### src/rtl/memory_access_stage.sv
// memory_access_stage: executes loads/stores on the data-memory req/ack bus and
// registers the commit bundle for the writeback stage.
// Ports:
//   i_clk, i_rst_n              clock, asynchronous active-low reset
//   i_ex_* / o_ex_ready         instruction from execute (valid/ready handshake)
//   o_dmem_* / i_dmem_*         data-memory request/acknowledge bus
//   o_wb_* / o_wb_valid         registered commit bundle; tags and psr_updated
//                               are 0 whenever o_wb_valid is 0
//   o_mem_fault                 one-cycle pulse on misaligned access or bus error
module memory_access_stage #(
    parameter int TAG_W  = 4,
    parameter int WORD_W = 32
) (
    input  logic                  i_clk,
    input  logic                  i_rst_n,
    input  logic                  i_ex_valid,
    output logic                  o_ex_ready,
    input  logic [TAG_W-1:0]      i_ex_result_tag,
    input  logic [WORD_W-1:0]     i_ex_result_value,
    input  logic [TAG_W-1:0]      i_ex_autoinc_tag,
    input  logic [WORD_W-1:0]     i_ex_autoinc_value,
    input  logic [3:0]            i_ex_psr_value,
    input  logic                  i_ex_psr_updated,
    input  logic [1:0]            i_ex_mem_op,
    input  logic [1:0]            i_ex_mem_size,
    input  logic                  i_ex_mem_signed,
    input  logic [WORD_W-1:0]     i_ex_store_data,
    output logic                  o_dmem_req,
    output logic                  o_dmem_write,
    output logic [WORD_W-1:0]     o_dmem_addr,
    output logic [WORD_W-1:0]     o_dmem_wdata,
    output logic [WORD_W/8-1:0]   o_dmem_byte_en,
    input  logic                  i_dmem_ack,
    input  logic [WORD_W-1:0]     i_dmem_rdata,
    input  logic                  i_dmem_err,
    output logic [TAG_W-1:0]      o_wb_result_tag,
    output logic [WORD_W-1:0]     o_wb_result_value,
    output logic [TAG_W-1:0]      o_wb_autoinc_tag,
    output logic [WORD_W-1:0]     o_wb_autoinc_value,
    output logic [3:0]            o_wb_psr_value,
    output logic                  o_wb_psr_updated,
    output logic                  o_wb_valid,
    output logic                  o_mem_fault
);
    localparam int BE_W = WORD_W / 8;
    typedef enum logic {IDLE, ACCESS} state_t;
    state_t              r_state;
    logic                r_dmem_write;
    logic [WORD_W-1:0]   r_dmem_addr;
    logic [WORD_W-1:0]   r_dmem_wdata;
    logic [BE_W-1:0]     r_dmem_be;
    logic [1:0]          r_lane;
    logic [1:0]          r_size;
    logic                r_signed;
    logic [TAG_W-1:0]    r_res_tag;
    logic [TAG_W-1:0]    r_ai_tag;
    logic [WORD_W-1:0]   r_ai_val;
    logic [3:0]          r_psr_val;
    logic                r_psr_upd;
    logic [TAG_W-1:0]    r_wb_res_tag;
    logic [WORD_W-1:0]   r_wb_res_val;
    logic [TAG_W-1:0]    r_wb_ai_tag;
    logic [WORD_W-1:0]   r_wb_ai_val;
    logic [3:0]          r_wb_psr_val;
    logic                r_wb_psr_upd;
    logic                r_wb_valid;
    logic                r_fault;
    logic                w_load;
    logic                w_store;
    logic                w_misal;
    logic [BE_W-1:0]     w_be;
    logic [WORD_W-1:0]   w_wdata;
    logic [7:0]          w_byte;
    logic [15:0]         w_half;
    logic [WORD_W-1:0]   w_load_val;
    always_comb begin
        w_load     = i_ex_mem_op == 2'b01;
        w_store    = i_ex_mem_op == 2'b10;
        // Reserved size 11 behaves as word.
        w_misal    = i_ex_mem_size == 2'b00 ? 1'b0 :
                     i_ex_mem_size == 2'b01 ? i_ex_result_value[0] : |i_ex_result_value[1:0];
        w_be       = i_ex_mem_size == 2'b00 ? BE_W'(1) << i_ex_result_value[1:0] :
                     i_ex_mem_size == 2'b01 ? (i_ex_result_value[1] ? BE_W'(4'b1100) : BE_W'(4'b0011)) :
                     {BE_W{1'b1}};
        // Sub-word store data is replicated across lanes so the byte enables pick it out.
        w_wdata    = i_ex_mem_size == 2'b00 ? {BE_W{i_ex_store_data[7:0]}} :
                     i_ex_mem_size == 2'b01 ? {(BE_W/2){i_ex_store_data[15:0]}} : i_ex_store_data;
        w_byte     = i_dmem_rdata[{r_lane, 3'b000} +: 8];
        w_half     = i_dmem_rdata[{r_lane[1], 4'b0000} +: 16];
        w_load_val = r_size == 2'b00 ? {{(WORD_W-8){r_signed & w_byte[7]}}, w_byte} :
                     r_size == 2'b01 ? {{(WORD_W-16){r_signed & w_half[15]}}, w_half} : i_dmem_rdata;
    end
    always_ff @(posedge i_clk or negedge i_rst_n) begin
        if (!i_rst_n) begin
            r_state      <= IDLE;
            r_dmem_write <= 1'b0;
            r_dmem_addr  <= '0;
            r_dmem_wdata <= '0;
            r_dmem_be    <= '0;
            r_lane       <= '0;
            r_size       <= '0;
            r_signed     <= 1'b0;
            r_res_tag    <= '0;
            r_ai_tag     <= '0;
            r_ai_val     <= '0;
            r_psr_val    <= '0;
            r_psr_upd    <= 1'b0;
            r_wb_res_tag <= '0;
            r_wb_res_val <= '0;
            r_wb_ai_tag  <= '0;
            r_wb_ai_val  <= '0;
            r_wb_psr_val <= '0;
            r_wb_psr_upd <= 1'b0;
            r_wb_valid   <= 1'b0;
            r_fault      <= 1'b0;
        end else begin
            // Default: nothing retires, so commit tags are cleared; values are left as-is.
            r_wb_valid   <= 1'b0;
            r_fault      <= 1'b0;
            r_wb_res_tag <= '0;
            r_wb_ai_tag  <= '0;
            r_wb_psr_upd <= 1'b0;
            if (r_state == IDLE && i_ex_valid) begin
                if (!(w_load || w_store)) begin
                    r_wb_valid   <= 1'b1;
                    r_wb_res_tag <= i_ex_result_tag;
                    r_wb_res_val <= i_ex_result_value;
                    r_wb_ai_tag  <= i_ex_autoinc_tag;
                    r_wb_ai_val  <= i_ex_autoinc_value;
                    r_wb_psr_val <= i_ex_psr_value;
                    r_wb_psr_upd <= i_ex_psr_updated;
                end else if (w_misal) begin
                    r_wb_valid <= 1'b1;
                    r_fault    <= 1'b1;
                end else begin
                    r_state      <= ACCESS;
                    r_dmem_write <= w_store;
                    r_dmem_addr  <= {i_ex_result_value[WORD_W-1:2], 2'b00};
                    r_dmem_wdata <= w_wdata;
                    r_dmem_be    <= w_be;
                    r_lane       <= i_ex_result_value[1:0];
                    r_size       <= i_ex_mem_size;
                    r_signed     <= i_ex_mem_signed;
                    r_res_tag    <= w_store ? '0 : i_ex_result_tag;
                    r_ai_tag     <= i_ex_autoinc_tag;
                    r_ai_val     <= i_ex_autoinc_value;
                    r_psr_val    <= i_ex_psr_value;
                    r_psr_upd    <= i_ex_psr_updated;
                end
            end else if (r_state == ACCESS && i_dmem_ack) begin
                r_state    <= IDLE;
                r_wb_valid <= 1'b1;
                if (i_dmem_err) begin
                    r_fault <= 1'b1;
                end else begin
                    r_wb_res_tag <= r_res_tag;
                    r_wb_res_val <= w_load_val;
                    r_wb_ai_tag  <= r_ai_tag;
                    r_wb_ai_val  <= r_ai_val;
                    r_wb_psr_val <= r_psr_val;
                    r_wb_psr_upd <= r_psr_upd;
                end
            end
        end
    end
    assign o_ex_ready         = r_state == IDLE;
    assign o_dmem_req         = r_state == ACCESS;
    assign o_dmem_write       = r_dmem_write;
    assign o_dmem_addr        = r_dmem_addr;
    assign o_dmem_wdata       = r_dmem_wdata;
    assign o_dmem_byte_en     = r_dmem_be;
    assign o_wb_result_tag    = r_wb_res_tag;
    assign o_wb_result_value  = r_wb_res_val;
    assign o_wb_autoinc_tag   = r_wb_ai_tag;
    assign o_wb_autoinc_value = r_wb_ai_val;
    assign o_wb_psr_value     = r_wb_psr_val;
    assign o_wb_psr_updated   = r_wb_psr_upd;
    assign o_wb_valid         = r_wb_valid;
    assign o_mem_fault        = r_fault;
endmodule

### config.mk
export PLATFORM = ihp-sg13g2
export DESIGN_NAME = memory_access_stage
export DESIGN_NICKNAME = d
export VERILOG_FILES = /design/src/rtl/memory_access_stage.sv
export SDC_FILE = /design/constraint.sdc
export NUM_CORES = 1
export LEC_CHECK = 0
export BUFFER_PORTS_ARGS = -buffer_cell sg13g2_buf_4
export CORE_UTILIZATION = 57
export DETAILED_ROUTE_END_ITERATION = 7
export PLACE_DENSITY = 0.95
export REMOVE_ABC_BUFFERS = 1
export SLEW_MARGIN = 20
export SYNTH_ARGS = -nofsm -noshare
export SYNTH_HDL_FRONTEND = slang
export SYNTH_SLANG_ARGS = --single-unit
### constraint.sdc
create_clock -name i_clk -period 2.89 [get_ports i_clk]
set_input_delay 0.289 -clock i_clk [delete_from_list [all_inputs] [get_ports i_clk]]
set_output_delay 0.289 -clock i_clk [all_outputs]
set_load 0.05 [all_outputs]
Word-level counts from Yosys, hierarchy flattened
Cells that the tools add are included.
{ "op_classes": {"n_bitwise": 4, "n_reduce_logical": 10, "div": 0, "order_cmp": 0, "eq_ne": 8, "n_shift": 3, "mul": 0, "mux": 46, "n_addsub": 0} }
{ "op_table": {"columns": ["operator", "count"], "rows": [
  ["32-bit 2-to-1 mux", 12],
  ["4-bit 2-to-1 mux", 16],
  ["32-bit by 6-bit variable part select with 16-bit output", 1],
  ["32-bit by 6-bit variable part select with 8-bit output", 1],
  ["1-bit 2-to-1 mux", 18],
  ["3-bit AND reduction", 3],
  ["2-bit by 1-bit equality test with 1-bit output, second input constant", 3],
  ["2-bit zero test", 2],
  ["2-bit by 1-bit != test with 1-bit output, second input constant", 2],
  ["2-bit != test, second input constant", 2],
  ["1-bit by 2-bit << shifter with 4-bit output, first input constant", 1],
  ["1-bit bitwise AND", 2],
  ["2-bit equality test, second input constant", 1],
  ["1-bit logical AND", 2],
  ["1-bit inverter", 2],
  ["2-bit nonzero test", 1],
  ["2-bit OR reduction", 1],
  ["1-bit logical OR", 1]
]} }
{ "totals": {"inputBits": 151, "wordCells": 92, "reg_bits": 197, "mem_count": 0, "latch_bits": 0, "ramBits": 0, "out_inout_bits": 150, "mem_bits_ro": 0} }

Depth between registers and ports, before layout
Gate-level depths: netlist of run 1.
{ "logic_depth": {"ltp_word": 7, "ltp_mapped": 10, "ltp_nobuf": 5} }

Worst setup path before layout of run 1
No wires, ideal clock.
{ "synth_timing": {"path_kind": "flip-flop to flip-flop", "from": "register r_state (netlist: o_dmem_req)", "to": "register r_wb_ai_val[10] (netlist: o_wb_autoinc_value[10])", "setup_ps": 123, "n_path_buf": 2, "arrival_ps": 1149, "stages_incl_launch_ff": 7, "required_time_ps": 2767, "synth_period_minus_slack_ps": 1272, "slack_ps": 1618, "path_cell_list": "dfrbpq_1 nand2_1 nor2_1 or2_1 buf_2 buf_2 mux2_1"} }
{ "synth_between": {"elab_chain_cells": 4, "elab_cells_between_ends": 8, "classes_between": "eq/ne (2); mux (1); bitwise (1); reduce/logical (4)"} }
{ "synth_rtl": {"columns": ["item", "line_no", "source"], "rows": [
  ["from (decl)", "47", "state_t r_state;"],
  ["from (signal assigned)", "95", "r_state <= IDLE;"],
  ["from (signal assigned)", "136", "r_state <= ACCESS;"],
  ["from (signal assigned)", "151", "r_state <= IDLE;"],
  ["1-bit inverter", "123", "if (r_state == IDLE && i_ex_valid) begin"],
  ["1-bit logical AND", "123", null],
  ["2-bit != test (no line), or another cell as far along", null, null],
  ["3-bit AND reduction (no line)", null, null],
  ["to (signal assigned)", "129", "r_wb_ai_val <= i_ex_autoinc_value;"],
  ["to (signal assigned)", "159", "r_wb_ai_val <= r_ai_val;"],
  ["to (decl)", "63", "logic [WORD_W-1:0] r_wb_ai_val;"]
]} }
Parallel ways exist; a longest one is shown, timed or not.
A chain may end at the register's enable or synchronous reset.

Worst setup path in the final report of run 1
{ "layout_timing": {"from": "register r_state (netlist: o_dmem_req)", "to": "register r_wb_ai_val[30] (netlist: o_wb_autoinc_value[30])"} }
The elaborated chain is that of the path after synthesis.

==> flow_metrics.env, run 1 <==
export IMPL_run_status="finished, violations left"
export IMPL_failed_checks="max-fanout violations"
export IMPL_drt_first_pass_iters=4
export IMPL_synth_warning_count=1
export IMPL_routed_wire_length_per_instance_um=33.9
export IMPL_synthToLayoutAreaGrowth_pct=34.5
export IMPL_power_frac_clock_pct=22.8
export IMPL_floorplan_die_area_um2=42700
export IMPL_cts_buffers_inserted=49
export IMPL_floorplan_initialDensity_pct=57.7
export IMPL_finClkSkew_ns=0.00625
export IMPL_core_area_um2=29100
export IMPL_critical_path_most_common_cell="sg13g2_buf_1"
export IMPL_post_route_drc_count=0
export IMPL_worst_ep_arrival_time_ns=2.20
export IMPL_post_cts_resize_count=0
export IMPL_grt_total_usage_pct=12.4
export IMPL_synth_flop_cell="sg13g2_dfrbpq_1"
export IMPL_fmaxAchievable_mhz=512
export IMPL_well_tap_count=0
export IMPL_synth_ff_latch_count=197
export IMPL_final_period_util_pct=67.6
export IMPL_worstSetupPathType="reg2reg"
export IMPL_clk_root_buffer_cell="sg13g2_buf_8"
export IMPL_fin_worst_hold_slack_ns=0.0740
export IMPL_synthDistinctLibCells=30
export IMPL_syn_area_um2=16800
export IMPL_drive_above_1_share_pct=29.9
export IMPL_via_count_of_the_first_global_routing_pass=7816
export IMPL_finalNetCount=1335
export IMPL_synth_instances=793
export IMPL_grt_antenna_before_repair=0
export IMPL_synth_area_mux_share_pct=19.0
export IMPL_p_switching_mw=3.04
export IMPL_hold_viol=0
export IMPL_critical_path_slowest_cell="sg13g2_nor2_1"
export IMPL_drt_iter0_markers=442
export IMPL_timing_final_max_slew_violations=0
export IMPL_power_ir_vdd_worst_uv=6040
export IMPL_p_int_mw=7.82
export IMPL_top_level_ports=301
export IMPL_globalRoute_totalOverflow=0
export IMPL_hold_class="in2reg"
export IMPL_post_synth_and_or_nand_nor_area_fraction_pct=10.7
export IMPL_swShare_pct=28.0
export IMPL_fp_dieH_um=207
export IMPL_number_of_levels_the_h_tree_was_split_into=5
export IMPL_clock_tree_buffer_depth=3
export IMPL_viasPerCell=6.25
export IMPL_port_buffers=298
export IMPL_num_rows=45
export IMPL_route_vias_total=7415
export IMPL_final_count_of_negative_setup_slack_endpoints=0
export IMPL_clock_pin_slew_on_the_worst_setup_and_hold_paths_ns=0.03
export IMPL_final_setup_tns_ns=0
export IMPL_cts_setup_buffers=0
export IMPL_cts_sink_count=197
export IMPL_ant_nets=0
export IMPL_detailed_place_hpwl_mm=32.0
export IMPL_synth_compound_gate_area_share_pct=6.80
export IMPL_critical_path_startpoint_type="register"
export IMPL_critical_path_cell_chain="nand2_1 -> nor2_1 -> or2_1 -> buf_2 -> buf_1 -> buf_1 -> mux2_1"
export IMPL_synth_seq_area_share_pct=57.4
export IMPL_max_cap_violations=0
export IMPL_first_pass_grt_wire_length_mm=59.5
export IMPL_dpl_cell_count=1133
export IMPL_final_min_clock_period_ns=1.95
export IMPL_power_per_cell_area_nw_per_um2=480
export IMPL_unrepaired_setup_endpoints_after_global_routing="false"
export IMPL_synth_area_per_cell_um2=21.2
export IMPL_chipWidth_um=207
export IMPL_worst_path_largest_cell_delay_ns=0.31
export IMPL_relSlewSlack_pct=86.7
export IMPL_crit_end_element="register"
export IMPL_part_of_the_total_power_dissipated_in_combinational_logic_pct=29.3
export IMPL_routabilityCongestion=0.612
export IMPL_proportion_of_power_drawn_by_flip_flops_and_latches_pct=47.9
export IMPL_total_length_of_routed_wires_mm=40.3
export IMPL_fanout_violations=1
export IMPL_timing_worst_slew_pin_value_ns=0.334
export IMPL_grt_max_degree=17
export IMPL_leakage_nw=643
export IMPL_design_power_total_mw=10.9
export IMPL_critPathMaxFanout=8
export IMPL_tritoncts_clock_tree="done"
export IMPL_post_cts_hold_buffer_count=0
export IMPL_synth_xor_xnor_area_share_pct=0.0864
export IMPL_largest_family_of_logic_cells_by_synthesized_area="multiplexers"
export IMPL_antennaDiodeCount=0
export IMPL_worstSkewPairLatency_ns=0.37
export IMPL_critPathRequiredTime_ns=3.14
export IMPL_finalNonFillerCells=1187
-- registers in the layout, indices dropped and copies added, names as in the netlist, 2 cells and up --
register,cells
o_wb_autoinc_value,32
r_size,2
r_ai_val,32
o_dmem_byte_en,4
r_ai_tag,4
o_wb_autoinc_tag,4
o_wb_psr_value,4
o_wb_result_tag,4
r_psr_val,4
o_dmem_addr,30
r_lane,2
o_wb_result_value,32
o_dmem_wdata,32
r_res_tag,4
-- final timing paths --
path / startpoint / endpoint / slack [ns] / cells after the start
max reg2reg: o_dmem_req$_DFFE_PN0P_ / o_wb_autoinc_value[30]$_DFFE_PN0P_ / 0.94 / 7
max: o_dmem_req$_DFFE_PN0P_ / o_wb_autoinc_value[30]$_DFFE_PN0P_ / 0.94 / 7
max in group asynchronous: i_rst_n / o_wb_result_value[23]$_DFFE_PN0P_ / 1.83 / 5
min: i_dmem_ack / o_dmem_req$_DFFE_PN0P_ / 0.07 / 2
min reg2reg: o_dmem_wdata[22]$_DFFE_PN0P_ / o_dmem_wdata[22]$_DFFE_PN0P_ / 0.29 / 2
min in group asynchronous: i_rst_n / o_wb_result_value[16]$_DFFE_PN0P_ / 0.14 / 1
-- critical path: cells and delay by family (launching register included) --
| kind | cells | cell delay [ns] |
|---|---|---|
| and+or+nand+nor | 3 | 0.73 |
| buffers and inverters | 3 | 0.67 |
| DFF | 1 | 0.23 |
| muxes | 1 | 0.21 |
-- kinds of logic (layout without fill, tap and decap cells) --
| logic type | count (synthesis) | in the layout |
|---|---|---|
| AO/OA/AOI/OAI | 114 | 114 |
| XOR/XNOR | 1 | 1 |
| buffers and inverters | 95 | 488 |
| flip-flops | 197 | 197 |
| multiplexers | 175 | 175 |
| other | 1 | 2 |
| AND/OR/NAND/NOR | 210 | 210 |
-- metrics by stage --
step / worst slack [ns] / util (%) / instance area [um2]
after floorplan: -0.142 / - / 16000
after global placement: 0.946 / 72.3 / 21100
after detailed placement: 0.897 / 72.3 / 21100
after CTS: 0.938 / 77.6 / 22600
after global routing: 0.760 / 77.6 / 22600
final: 0.937 / 77.6 / 22600
-- cells in the mapped netlist, drive strengths merged, types with 7 or more instances --
| cell type | number | area, um2 |
|---|---|---|
| dfrbpq | 197 | 9650 |
| buf | 61 | 806 |
| inv | 34 | 185 |
| mux2 | 174 | 3160 |
| nand3 | 25 | 227 |
| a22oi | 34 | 369 |
| a21oi | 38 | 345 |
| nor2 | 9 | 72.6 |
| o21ai | 32 | 290 |
| nand2 | 87 | 631 |
| nor3 | 12 | 116 |
| nand2b | 13 | 123 |
| or2 | 16 | 145 |
| nor2b | 16 | 149 |
| a221oi | 7 | 102 |
| nand4 | 25 | 272 |
-- layer usage --
metal / global-route usage, % / up-vias / routed length, um
Metal5: 0 / - / 1
Metal3: 19.9 / 238 / 18200
Metal1: - / 3718 / -
Metal4: 0.229 / 2 / 1850
Metal2: 30.7 / 3457 / 20200
-- power groups by stage --
stage	combinational (mW)	sequential [mW]	clock, mW
2_1_floorplan	0.844	6.21	0
3_3_place_gp	3.11	5.18	0
3_5_place_dp	3.17	5.21	0
4_1_cts	3.19	5.20	2.49
5_1_grt	3.33	5.27	2.61
6_report	3.18	5.20	2.47
-- cell type report --
class                   count  area (um2)
clock buffers              49        1500
repair buffers            400        5070
inverters                  34         185
clock inverters             5        27.2
fillers                  1046        6540
flip-flops and latches    197        9650
tie cells                   2        14.5
multi-input cells         500        6160
-- layout by cell type, fill, tap and decap left out, types with 2 or more instances in the layout --
master,count
sg13g2_mux2_1,174
sg13g2_buf_2,3
sg13g2_nor3_1,11
sg13g2_buf_4,298
sg13g2_dfrbpq_1,197
sg13g2_buf_8,33
sg13g2_buf_1,99
sg13g2_nor2b_1,15
sg13g2_nand4_1,25
sg13g2_nand2_1,87
sg13g2_nand2b_1,12
sg13g2_nand3_1,25
sg13g2_buf_16,16
sg13g2_a221oi_1,7
sg13g2_inv_1,39
sg13g2_a21oi_1,38
sg13g2_o21ai_1,32
sg13g2_nor2_1,7
sg13g2_a22oi_1,34
sg13g2_and2_1,6
sg13g2_a21o_1,3
sg13g2_nor2_2,2
sg13g2_tielo,2
sg13g2_or2_1,16
Note: power is estimated with default switching activity, not from simulation.
==> run 2, diff against run 1 <==
- CORE_UTILIZATION: 57 -> 48
- PLACE_DENSITY: 0.95 -> 0.88
- clock period: 2.89 -> 1.7 ns (I/O delays scaled with it)
==> run 2 against run 1 <==
  * Global-route usage down 0.41 points
  * The flow still finishes with violations (max-fanout violations)
  * Sequential power up 71%
  * First-iteration DRC count up 22%
  * Critical path type unchanged
  * Largest power group unchanged
  * Utilization down 6.9 points
  * Register-to-register slack worse by 0.79 ns
  * Clock power up 73%
  * Clock skew up 0.0017 ns
  * Cell count up 9.9%
==> flow_metrics.env, run 2 (synthesized netlist as in run 1, its figures left out) <==
export IMPL_fp_dieH_um=222
export IMPL_timing_worst_slew_pin_value_ns=0.412
export IMPL_worstSkewPairLatency_ns=0.38
export IMPL_dpl_cell_count=1151
export IMPL_post_route_drc_count=0
export IMPL_antennaDiodeCount=0
export IMPL_drt_first_pass_iters=5
export IMPL_critPathRequiredTime_ns=1.95
export IMPL_routabilityCongestion=0.593
export IMPL_unrepaired_setup_endpoints_after_global_routing="false"
export IMPL_port_buffers=298
export IMPL_critical_path_startpoint_type="register"
export IMPL_drive_above_1_share_pct=28.0
export IMPL_power_per_cell_area_nw_per_um2=770
export IMPL_tritoncts_clock_tree="done"
export IMPL_grt_max_degree=17
export IMPL_hold_class="in2reg"
export IMPL_routed_wire_length_per_instance_um=35.3
export IMPL_cts_sink_count=197
export IMPL_ant_nets=0
export IMPL_final_setup_worst_slack_ns=0.145
export IMPL_via_count_of_the_first_global_routing_pass=8344
export IMPL_fanout_violations=1
export IMPL_max_cap_violations=0
export IMPL_worstSetupPathType="reg2reg"
export IMPL_total_length_of_routed_wires_mm=46.0
export IMPL_detailed_place_hpwl_mm=32.7
export IMPL_floorplan_initialDensity_pct=48.6
export IMPL_fmaxAchievable_mhz=643
export IMPL_number_of_levels_the_h_tree_was_split_into=5
export IMPL_worst_ep_arrival_time_ns=1.81
export IMPL_chipWidth_um=222
export IMPL_run_status="finished, violations left"
export IMPL_crit_end_element="register"
export IMPL_commonest_non_fill_non_tap_cell_in_the_layout="sg13g2_buf_4"
export IMPL_post_cts_resize_count=0
export IMPL_synthToLayoutAreaGrowth_pct=45.4
export IMPL_relSlewSlack_pct=83.6
export IMPL_critPathMaxFanout=8
export IMPL_power_ir_vdd_worst_uv=12000
export IMPL_hold_viol=0
export IMPL_top_level_ports=301
export IMPL_viasPerCell=6.27
export IMPL_finalNetCount=1452
export IMPL_core_area_um2=34600
export IMPL_finClkSkew_ns=0.00796
export IMPL_globalRoute_totalOverflow=0
export IMPL_well_tap_count=0
export IMPL_grt_antenna_before_repair=0
export IMPL_grt_total_usage_pct=12.0
export IMPL_clock_pin_slew_on_the_worst_setup_and_hold_paths_ns=0.03
export IMPL_final_min_clock_period_ns=1.56
export IMPL_preCtsSetupSlack_ns=0.155
export IMPL_timing_final_max_slew_violations=0
export IMPL_clock_tree_buffer_depth=3
export IMPL_final_seq_area_um2=9650
export IMPL_drt_iter0_markers=541
export IMPL_layout_cells_most_common_list="sg13g2_buf_4 (300), sg13g2_dfrbpq_1 (197), sg13g2_mux2_1 (174), sg13g2_buf_1 (107), sg13g2_dlygate4sd3_1 (99)"
export IMPL_num_rows=49
export IMPL_cts_buffers_inserted=49
export IMPL_final_count_of_negative_setup_slack_endpoints=0
export IMPL_clk_root_buffer_cell="sg13g2_buf_8"
export IMPL_failed_checks="max-fanout violations"
export IMPL_first_pass_grt_wire_length_mm=66.4
export IMPL_route_vias_total=8173
export IMPL_final_period_util_pct=91.5
export IMPL_multi_input_comb_area_um2=6160
export IMPL_finalNonFillerCells=1304
export IMPL_floorplan_die_area_um2=49300
export IMPL_num_fill_cells=1370
export IMPL_leakage_nw=905
-- run 2: per-stage QoR --
step	setup TNS (ns)	hold WS [ns]	power (mW)	cell area [um2]	utilization (%)
CTS	0	0.0000673	18.6	24300	70.1
finish	0	0.0156	18.8	24400	70.6
floorplan	-234.31	0.244	12.0	16000	-
global route	0	-0.00148	19.4	24400	70.6
global placement	0	0.272	14.1	21300	61.5
detailed placement	0	0.279	14.3	21300	61.5
-- run 2: worst paths after layout --
path                       cells after the start  slack [ns]                         start                                 end
max                                            6        0.14        o_dmem_req$_DFFE_PN0P_  o_wb_autoinc_value[11]$_DFFE_PN0P_
max in group asynchronous                      4        0.97                       i_rst_n  o_wb_autoinc_value[28]$_DFFE_PN0P_
max reg2reg                                    6        0.14        o_dmem_req$_DFFE_PN0P_  o_wb_autoinc_value[11]$_DFFE_PN0P_
min                                            3        0.02              i_dmem_rdata[17]   o_wb_result_value[17]$_DFFE_PN0P_
min in group asynchronous                      2        0.13                       i_rst_n        o_dmem_wdata[28]$_DFFE_PN0P_
min reg2reg                                    2        0.28  o_dmem_wdata[18]$_DFFE_PN0P_        o_dmem_wdata[18]$_DFFE_PN0P_
-- run 2: timing repair --
item | in CTS | in global routing
hold endpoints to repair | 96 | 11
hold buffers | 88 | 11
setup buffers | 0 | 0
-- run 2: worst max-delay path: stages, from the launching register on --
cell and delay [ns]:
sg13g2_dfrbpq_1 0.21, sg13g2_nand2b_1 0.17, sg13g2_nor2_2 0.19, sg13g2_or2_1 0.27
sg13g2_buf_4 0.20, sg13g2_buf_1 0.17, sg13g2_mux2_1 0.22
-- run 2: cell type report --
| class | instances | area share (%) |
|---|---|---|
| clock inverter | 5 | 0.111 |
| sequential | 197 | 39.5 |
| inverter | 34 | 0.758 |
| clock buffer | 49 | 6.16 |
| timing repair buffer | 517 | 28.2 |
| multi-input combinational | 500 | 25.2 |
| tie | 2 | 0.0594 |
-- run 2: report_power, final --
part	internal, mW	total [mW]	switching [mW]
Sequential	8.24	8.88	0.648
Clock	2.80	4.28	1.48
Combinational	2.40	5.65	3.25
-- run 2: layer usage --
layer	wire, um	share of wire, %	vias up	track usage, %
Metal5	38	0.083	-	0
Metal4	2750	6.0	6	0.898
Metal3	19100	42	338	17.7
Metal2	24100	52	3870	30.9
Metal1	-	-	3959	-
==> run 3, diff against run 2 <==
- CELL_PAD_IN_SITES_DETAIL_PLACEMENT: unset -> 1
- CELL_PAD_IN_SITES_GLOBAL_PLACEMENT: unset -> 1
- CORE_UTILIZATION: 48 -> 38
- PLACE_DENSITY: 0.88 -> 0.86
- SKIP_CTS_REPAIR_TIMING: unset -> 1
- SKIP_LAST_GASP: unset -> 1
==> run 3 against run 2 <==
  * The flow still finishes with violations (max-fanout violations)
  * Routed wire length is 10% higher
  * Non-clock buffer count is 15 lower
  * Maximum frequency is 3.8% higher
  * Worst setup slack better by 0.056 ns
  * Global-route usage is 2.1 points lower
  * Worst hold slack worse by 0.0082 ns
  * Utilization is 15 points lower
  * Flip-flop and latch count stayed put
  * Critical endpoint is now o_wb_autoinc_value[0]$_DFFE_PN0P_
  * Largest cell class unchanged
==> flow_metrics.env, run 3 (synthesized netlist as in run 1, its figures left out) <==
export IMPL_fanout_violations=1
export IMPL_finalNonFillerCells=1289
export IMPL_first_pass_grt_wire_length_mm=67.3
export IMPL_relSlewSlack_pct=83.7
export IMPL_post_route_cell_area_um2=24300
export IMPL_drt_iter0_markers=487
export IMPL_part_of_the_total_power_dissipated_in_combinational_logic_pct=30.2
export IMPL_crit_end_element="register"
export IMPL_critical_path_cell_chain="nand2b_1 -> nor2_2 -> or2_1 -> buf_4 -> buf_1 -> mux2_1"
export IMPL_worst_path_largest_cell_delay_ns=0.24
export IMPL_timing_final_max_slew_violations=0
export IMPL_fin_worst_hold_slack_ns=0.00742
export IMPL_finalNetCount=1437
export IMPL_detailed_place_hpwl_mm=36.8
export IMPL_commonest_non_fill_non_tap_cell_in_the_layout="sg13g2_buf_4"
export IMPL_grt_antenna_before_repair=0
export IMPL_worst_ep_arrival_time_ns=1.75
export IMPL_final_min_clock_period_ns=1.50
export IMPL_final_count_of_negative_setup_slack_endpoints=0
export IMPL_worstSetupPathType="reg2reg"
export IMPL_clock_tree_buffer_depth=3
export IMPL_grt_total_usage_pct=9.91
export IMPL_power_ir_vdd_worst_uv=8570
export IMPL_preCtsSetupSlack_ns=0.191
export IMPL_chipWidth_um=245
export IMPL_final_period_util_pct=88.2
export IMPL_critical_path_buf_inv_count=2
export IMPL_critPathLaunch="o_dmem_req$_DFFE_PN0P_"
export IMPL_routed_wire_length_per_instance_um=39.3
export IMPL_critPathMaxFanout=8
export IMPL_timing_worst_slew_pin_value_ns=0.408
export IMPL_fp_dieH_um=245
export IMPL_path_delay_family="simple AND/OR/NAND/NOR gates"
export IMPL_viasPerCell=6.25
export IMPL_number_of_levels_the_h_tree_was_split_into=5
export IMPL_proportion_of_power_drawn_by_flip_flops_and_latches_pct=47.1
export IMPL_layout_cells_most_common_list="sg13g2_buf_4 (304), sg13g2_dfrbpq_1 (197), sg13g2_mux2_1 (174), sg13g2_dlygate4sd3_1 (91), sg13g2_buf_1 (91)"
export IMPL_hold_viol=0
export IMPL_unrepaired_setup_endpoints_after_global_routing="false"
export IMPL_total_length_of_routed_wires_mm=50.6
export IMPL_swShare_pct=29.0
export IMPL_wl_metal3_mm=21.5
export IMPL_cts_buffers_inserted=49
export IMPL_metal4_wirelength_mm=1.60
export IMPL_ant_nets=0
export IMPL_num_rows=55
export IMPL_final_setup_worst_slack_ns=0.201
export IMPL_hold_path_startpoint="i_ex_store_data[12]"
export IMPL_core_area_um2=43600
export IMPL_drt_first_pass_iters=5
export IMPL_floorplan_initialDensity_pct=38.5
export IMPL_critical_path_slowest_cell="sg13g2_or2_1"
export IMPL_tritoncts_clock_tree="done"
export IMPL_leakage_nw=1330
export IMPL_clk_root_buffer_cell="sg13g2_buf_8"
export IMPL_drive_above_1_share_pct=29.0
export IMPL_clock_pin_slew_on_the_worst_setup_and_hold_paths_ns=0.03
export IMPL_p_int_mw=13.4
export IMPL_floorplan_die_area_um2=60200
export IMPL_top_level_ports=301
export IMPL_route_layer_metal2_wl_mm=27.6
export IMPL_grt_max_degree=17
export IMPL_fmaxAchievable_mhz=667
export IMPL_worstSkewPairLatency_ns=0.37
export IMPL_design_power_total_mw=18.9
export IMPL_regToRegStartpoint="o_dmem_req$_DFFE_PN0P_"
export IMPL_port_buffers=298
export IMPL_finClkSkew_ns=0.00769
export IMPL_route_vias_total=8061
export IMPL_post_route_drc_count=0
export IMPL_run_status="finished, violations left"
export IMPL_max_cap_violations=0
export IMPL_globalRoute_totalOverflow=0
export IMPL_well_tap_count=0
export IMPL_cts_sink_count=197
export IMPL_power_frac_clock_pct=22.8
export IMPL_critPathRequiredTime_ns=1.95
export IMPL_via_count_of_the_first_global_routing_pass=8224
export IMPL_placedInstanceArea_um2=21300
export IMPL_maxUsedRoutingLayer="Metal4"
export IMPL_synthToLayoutAreaGrowth_pct=44.4
export IMPL_power_per_cell_area_nw_per_um2=779
export IMPL_routabilityCongestion=0.591
export IMPL_p_switching_mw=5.49
export IMPL_failed_checks="max-fanout violations"
export IMPL_antennaDiodeCount=0
export IMPL_dpl_cell_count=1144
export IMPL_hold_class="in2reg"
export IMPL_critical_path_startpoint_type="register"
-- run 3: final cells by class --
cell class / count / area (um2)
fill: 2604 / 19300
clock buffer: 49 / 1500
inverter: 34 / 185
clock inverter: 5 / 27.2
timing repair buffer: 502 / 6730
multi-input combinational: 500 / 6160
sequential: 197 / 9650
tie: 2 / 14.5
-- run 3: stage by stage --
step | TNS [ns] | util, %
6_report | 0 | 55.7
5_1_grt | 0 | 55.7
4_1_cts | 0 | 52.3
3_5_place_dp | 0 | 48.7
3_3_place_gp | 0 | 48.7
2_1_floorplan | -234.31 | -
-- run 3: worst paths after layout --
path / end / slack (ns) / depth (start not counted)
min: o_dmem_wdata[12]$_DFFE_PN0P_ / 0.007 / 3
min in group asynchronous: o_wb_result_value[14]$_DFFE_PN0P_ / 0.02 / 1
max: o_wb_autoinc_value[0]$_DFFE_PN0P_ / 0.20 / 6
min reg2reg: r_res_tag[1]$_DFFE_PN0P_ / 0.28 / 2
max reg2reg: o_wb_autoinc_value[0]$_DFFE_PN0P_ / 0.20 / 6
max in group asynchronous: o_wb_result_value[16]$_DFFE_PN0P_ / 1.07 / 4
-- run 3: routing by layer --
metal / track usage [%] / vias up
Metal5: 0 / -
Metal4: 0.0144 / 0
Metal3: 15.9 / 178
Metal2: 24.6 / 3955
Metal1: - / 3928
-- run 3: tightest hold or removal path: stages --
cell and delay, ns:
sg13g2_buf_4 0.06, sg13g2_a21oi_1 0.07, sg13g2_o21ai_1 0.05
-- run 3: power by group through the flow --
stage,combinational [mW],sequential (mW),clock (mW)
4_1_cts,5.52,8.87,4.32
3_3_place_gp,5.36,8.86,0
6_report,5.71,8.90,4.31
5_1_grt,5.99,9.02,4.58
3_5_place_dp,5.48,8.90,0
2_1_floorplan,1.43,10.6,0
